File: config.mk
export PLATFORM = ihp-sg13g2
export DESIGN_NAME = sevenseg_scan_ctrl
export DESIGN_NICKNAME = d
export VERILOG_FILES = /design/src/rtl/sevenseg_scan_ctrl.sv
export SDC_FILE = /design/constraint.sdc
export NUM_CORES = 1
export LEC_CHECK = 0
export BUFFER_PORTS_ARGS = -buffer_cell sg13g2_buf_4
export CORE_MARGIN = 25
export CORE_UTILIZATION = 52
export CTS_BUF_LIST = sg13g2_buf_4 sg13g2_buf_8 sg13g2_buf_16
export CTS_CLUSTER_SIZE = 7
export DETAILED_ROUTE_END_ITERATION = 8
export PLACE_DENSITY = 0.78
export SLEW_MARGIN = 40
export SYNTH_ARGS = -nofsm -noshare
export SYNTH_HDL_FRONTEND = slang
export SYNTH_SLANG_ARGS = --single-unit
File: constraint.sdc
create_clock -name clk -period 1.2 [get_ports clk]
set_input_delay 0.24 -clock clk [delete_from_list [all_inputs] [get_ports clk]]
set_output_delay 0.24 -clock clk [all_outputs]
set_load 0.01 [all_outputs]
File: src/rtl/sevenseg_scan_ctrl.sv
// Multiplexed 4-digit seven-segment scan controller with a shadow load register.
// Optional build macro SEVENSEG_LEADING_ZERO_BLANK_EN adds leading-zero suppression.
module sevenseg_scan_ctrl #(
  parameter int SCAN_DIV   = 50000,
  parameter int GAP_CYCLES = 4
) (
  input  logic        clk,
  input  logic        rst_n,
  input  logic        in_load_valid,
  input  logic [15:0] in_load_data,
  output logic        out_load_ready,
  input  logic [3:0]  in_blank_mask,
  output logic [3:0]  out_nibble,
  output logic [3:0]  out_digit_sel,
  output logic        out_frame_tick
);

  localparam int CW = (SCAN_DIV > 1) ? $clog2(SCAN_DIV) : 1;
  localparam int GW = (GAP_CYCLES > 1) ? $clog2(GAP_CYCLES) : 1;
  localparam logic [CW-1:0] CNT_LAST = CW'(SCAN_DIV - 1);
  localparam logic [GW-1:0] GAP_LAST = GW'((GAP_CYCLES > 0) ? GAP_CYCLES - 1 : 0);

  typedef enum logic [1:0] {IDLE, DRIVE, GAP} state_t;

  state_t        r_state;
  logic [1:0]    r_idx;
  logic [CW-1:0] r_cnt;
  logic [GW-1:0] r_gcnt;
  logic [15:0]   r_disp;
  logic [15:0]   r_shadow;
  logic          r_pend;

  logic       w_load;
  logic       w_drive_last;
  logic       w_gap_last;
  logic       w_tick;
  logic [3:0] w_lz;
  logic [3:0] w_blank;
  logic [3:0] w_onehot;

  assign w_load       = in_load_valid & ~r_pend;
  assign w_drive_last = (r_state == DRIVE) && (r_cnt == CNT_LAST);
  assign w_gap_last   = (r_state == GAP) && (r_gcnt == GAP_LAST);
  // Frame boundary is the final cycle of digit 3's slot, wherever that slot ends.
  assign w_tick       = (r_idx == 2'd3) && ((GAP_CYCLES > 0) ? w_gap_last : w_drive_last);

`ifdef SEVENSEG_LEADING_ZERO_BLANK_EN
  assign w_lz[3] = (r_disp[15:12] == 4'h0);
  assign w_lz[2] = w_lz[3] && (r_disp[11:8] == 4'h0);
  assign w_lz[1] = w_lz[2] && (r_disp[7:4] == 4'h0);
  assign w_lz[0] = 1'b0;
`else
  assign w_lz = 4'b0000;
`endif

  assign w_blank  = in_blank_mask | w_lz;
  assign w_onehot = 4'b0001 << r_idx;

  assign out_load_ready = ~r_pend;
  assign out_nibble     = r_disp[{r_idx, 2'b00} +: 4];
  assign out_digit_sel  = (r_state == DRIVE) ? ~(w_onehot & ~w_blank) : 4'b1111;
  assign out_frame_tick = w_tick;

  always_ff @(posedge clk or negedge rst_n) begin
    if (!rst_n) begin
      r_state  <= IDLE;
      r_idx    <= 2'd0;
      r_cnt    <= '0;
      r_gcnt   <= '0;
      r_disp   <= 16'h0000;
      r_shadow <= 16'h0000;
      r_pend   <= 1'b0;
    end else begin
      if (w_load) begin
        r_shadow <= in_load_data;
        r_pend   <= 1'b1;
      end
      case (r_state)
        IDLE: begin
          if (r_pend) begin
            r_disp  <= r_shadow;
            r_pend  <= 1'b0;
            r_idx   <= 2'd0;
            r_cnt   <= '0;
            r_state <= DRIVE;
          end
        end
        DRIVE: begin
          if (w_drive_last) begin
            r_cnt <= '0;
            if (GAP_CYCLES > 0) begin
              r_gcnt  <= '0;
              r_state <= GAP;
            end else begin
              r_idx <= r_idx + 2'd1;
            end
          end else begin
            r_cnt <= r_cnt + CW'(1);
          end
        end
        GAP: begin
          if (w_gap_last) begin
            r_gcnt  <= '0;
            r_idx   <= r_idx + 2'd1;
            r_state <= DRIVE;
          end else begin
            r_gcnt <= r_gcnt + GW'(1);
          end
        end
        default: r_state <= IDLE;
      endcase
      // A held value swaps in only at the frame edge so digit 0 starts the new frame.
      if (w_tick && r_pend) begin
        r_disp <= r_shadow;
        r_pend <= 1'b0;
      end
    end
  end

endmodule

==> metrics.md <==
| Metric | Value |
|---|---|
| Outcome | finished, final reports clean |
| Deepest clock path buffer count | 2 |
| Relative max-transition margin | 88.8% |
| Dominant combinational cell family by area after synthesis | multiplexers |
| CP startpoint kind | flip-flop |
| Critical Setup Path Class | flip-flop to flip-flop |
| Core region area | approximately 0.0085 mm^2 |
| Final WL | between 8000 and 9000 um |
| Total power divided by cell area | between 500 and 600 mW/mm^2 |
| Complex-gate fraction of the synthesized area | roughly 6.8% |
| P&R area growth vs syn | 19.9% |
| DR vias/cell | 6.29 |
| Number of clock sinks seen by CTS | 55 |
| Worst Reg-to-Reg Cells | 6 |
| Sequential cell area | about 0.0027 mm^2 |
| Vert. Die Dim | about 140 um |
| Worst-path fanout max | 8 |
| Cell area after technology mapping | about 0.0047 mm^2 |
| Die X | 145 um |
| Flip-flop and latch count after synthesis | 55 |
| Clock Pin Slew Worst Setup and Hold Paths | around 0.050 ns |
| Fraction of synthesized cell area in xor and xnor cells | 1.55% |
| Min-Delay Path Class | input pin to flip-flop |
| Layout net count | 327 |
| Register area share after synthesis | between 50% and 60% |
| Number of instances on the worst hold path | 2 |
| Std cell rows | 24 |
| Count of pins on the block boundary | 33 |
| Placed wire-length estimate after detailed placement | approximately 6400 um |
| Max-cap violation count | 0 |
| Floorplan die area | between 0.02 and 0.025 mm^2 |
| Endpoint class of the critical path | flip-flop |
| Post-Place Cell Area | ~0.0054 mm^2 |
| Count of final hold-check violations | 0 |
| Start of the worst register-to-register path | r_cnt[3] |
| Hold Worst Slack | 0.196 ns |
| Final Cycle Share | 96.0% |
| Via count of the first global-routing pass | between 1500 and 2000 |
| Global-route wire length before repair | around 13000 um |
| Mapped Avg Cell Area | about 21 um^2 |
| Worst EP required | approximately 1.3 ns |
| Timing-limited maximum frequency | 0.868 GHz |
| Capture point of the worst reg-to-reg path | r_cnt[13] |
| Setup clock skew after layout | about 0.0060 ns |
| Arrival time at the worst endpoint | between 1 and 1.5 ns |
| Count of port buffers added during placement | 32 |
| Pin count of the biggest net entering global routing | 9 |
| First-iteration detailed-routing DRC count | around 110 |
| Final setup vio count | 0 |
| Area of the multi-input gates | around 0.0019 mm^2 |
| Total CTS buffers | 9 |
| Hold-critical path endpoint | r_shadow[7] |
| Setup repair after global routing missed its margin | true |
| Post-detailed-route wirelength per cell | around 27 um |
| Multiplexer fraction of the synthesized cell area | between 10% and 20% |
| Synthesized Nets | 245 |
| Cell types occupying the most area after synthesis | dfrbpq_1 (57%), mux2_1 (14%), mux4_1 (3.2%), nand2_1 (2.5%), nor2_1 (2.5%) |
| Residual DRC count | 0 |
| Slew at the pin with the worst max-slew slack | 0.280 ns |
| Final critical-path required period | ~1.2 ns |
| Total count of max-transition violations in the final report | 0 |
| Source of the worst hold timing path | in_load_data[7] |
| Fin area | ~0.0056 mm^2 |
| Most common library cell in the layout ignoring fill and taps | dfrbpq_1 |
| Number of antenna violations at the first check in global routing | 0 |
| Synth warnings | 1 |
| Combined global-route utilization of all metal layers | under 10% |
| Cell at the root of the clock tree | buf_4 |
| Leakage power summed over all cells | between 200 and 250 nW |
| Number of library cell types mapped by synthesis | 30 |
| Clock tree from TritonCTS | built |
| Library cell occupying the most area in the post-synthesis netlist | dfrbpq_1 |
| Number of standard cells after synthesis | 222 |
| H-tree levels | 3 |
| Final setup TNS | 0 ns |
| Maximum vdd drop | ~5.6 mV |
| Worst skew pair latency | roughly 0.23 ns |
| Starting density of the core | between 50 and 60% |
| Tapcells inserted | 0 |
| Register-to-register setup slack | about 0.048 ns |
| Layout cell share with drive strength beyond 1 | 22.1% |
| Pins over their fanout limit | 0 |
| Via count | around 1900 |
| Weighted congestion at the end of routability-driven global placement | approximately 0.46 |
| Ant. Diodes | 0 |
| Utilization after layout | about 66% |
| Simple-Gate Fraction of Synth Area | between 10% and 20% |
| Number of hold buffers added after CTS | 0 |
| Overflow left after global routing | 0 |
| Area share of the leading cell type in the synthesized netlist | 57.4% |
| Number of nets with antenna violations after detailed routing | 0 |
| Number of fill cells | slightly above 400 |
| Most used cells in the layout excluding fill and tap cells | dfrbpq_1 (50), buf_4 (42), buf_1 (38), mux2_1 (35) |
| Number of iterations in the first detailed-routing pass | 4 |
==> cell usage after synthesis <==
| cell | number |
|---|---|
| nor2_1 | 16 |
| buf_2 | 2 |
| nand2_1 | 16 |
| a21oi_2 | 1 |
| xnor2_1 | 2 |
| o21ai_1 | 9 |
| nand3_1 | 8 |
| xor2_1 | 3 |
| nand4_1 | 5 |
| a21oi_1 | 11 |
| buf_1 | 4 |
| mux4_1 | 4 |
| or3_1 | 2 |
| a22oi_1 | 4 |
| a21o_1 | 3 |
| inv_1 | 11 |
| buf_8 | 1 |
| nand2b_1 | 5 |
| nor3_1 | 4 |
| nor4_1 | 5 |
| or4_1 | 3 |
| nor2_2 | 1 |
| dfrbpq_1 | 55 |
| and2_1 | 2 |
| nor2b_1 | 1 |
| or2_1 | 2 |
| mux2_1 | 35 |
| nor4_2 | 1 |
| a221oi_1 | 3 |
| buf_4 | 3 |
==> registers in the layout, summed over array words and instances, names as in the netlist <==
signal    flops
r_pend        1
r_cnt        16
r_disp       16
r_idx         2
r_shadow     16
r_state       2
r_gcnt        2
==> power breakdown <==
part           total, W  internal (W)  switching, W
combinational  0.000141     0.0000940     0.0000469
sequential      0.00258       0.00255     0.0000324
clock          0.000642      0.000279      0.000363
==> per-stage QoR <==
| stage | total power [W] | setup WS (ns) | cells |
|---|---|---|---|
| after global routing | 0.00346 | -0.0423 | 303 |
| after detailed placement | 0.00276 | -0.00585 | 289 |
| after CTS | 0.00339 | -0.00312 | 300 |
| after global placement | 0.00275 | 0.0253 | 289 |
| final | 0.00337 | 0.0477 | 303 |
| after floorplan | 0.00266 | 0.0804 | 222 |
==> critical path: stages, from the launching register on <==
cell	delay [ns]
dfrbpq_1	0.20
nand4_1	0.11
buf_2	0.15
nor4_2	0.17
nand3_1	0.16
a21o_1	0.15
a21o_1	0.11
==> per-layer routing <==
metal   track usage, %  routed length, um  vias to the layer above
Metal5               0                  0                        -
Metal3            7.47               3070                       47
Metal2            14.9               4640                      856
Metal4               0                406                        0
Metal1               -                  -                     1004
==> worst max path at each step <==
stage / to / slack, ns / startpoint
after global routing: out_frame_tick / -0.04 / r_gcnt[0]
after global placement: r_cnt[9] / 0.03 / r_cnt[3]
final: r_cnt[13] / 0.05 / r_cnt[3]
after detailed placement: r_gcnt[1] / -0.006 / r_cnt[3]
after CTS: r_cnt[6] / -0.003 / r_cnt[4]
after floorplan: r_disp[0] / 0.08 / r_gcnt[0]
==> layout make-up <==
class / count / share of cell area, %
inverter: 11 / 1.10
sequential: 55 / 48.1
clock inverter: 1 / 0.0968
clock buffer: 9 / 2.32
timing repair buffer: 81 / 15.3
multi-input combinational: 146 / 33.1
==> what timing repair did <==
item | CTS | global route
endpoints found under the hold margin | 0 | 0
setup buffers | 1 | 3
gates resized for setup | 4 | 14
endpoints found under the setup margin | 11 | 23
pin swaps | 1 | 2
==> cells by family after synthesis <==
kind of cell | after synthesis
compound gates | 31
xor+xnor | 5
buf+inv | 21
flops | 55
mux | 39
simple gates | 71
Note: power is estimated with default switching activity, not from simulation.
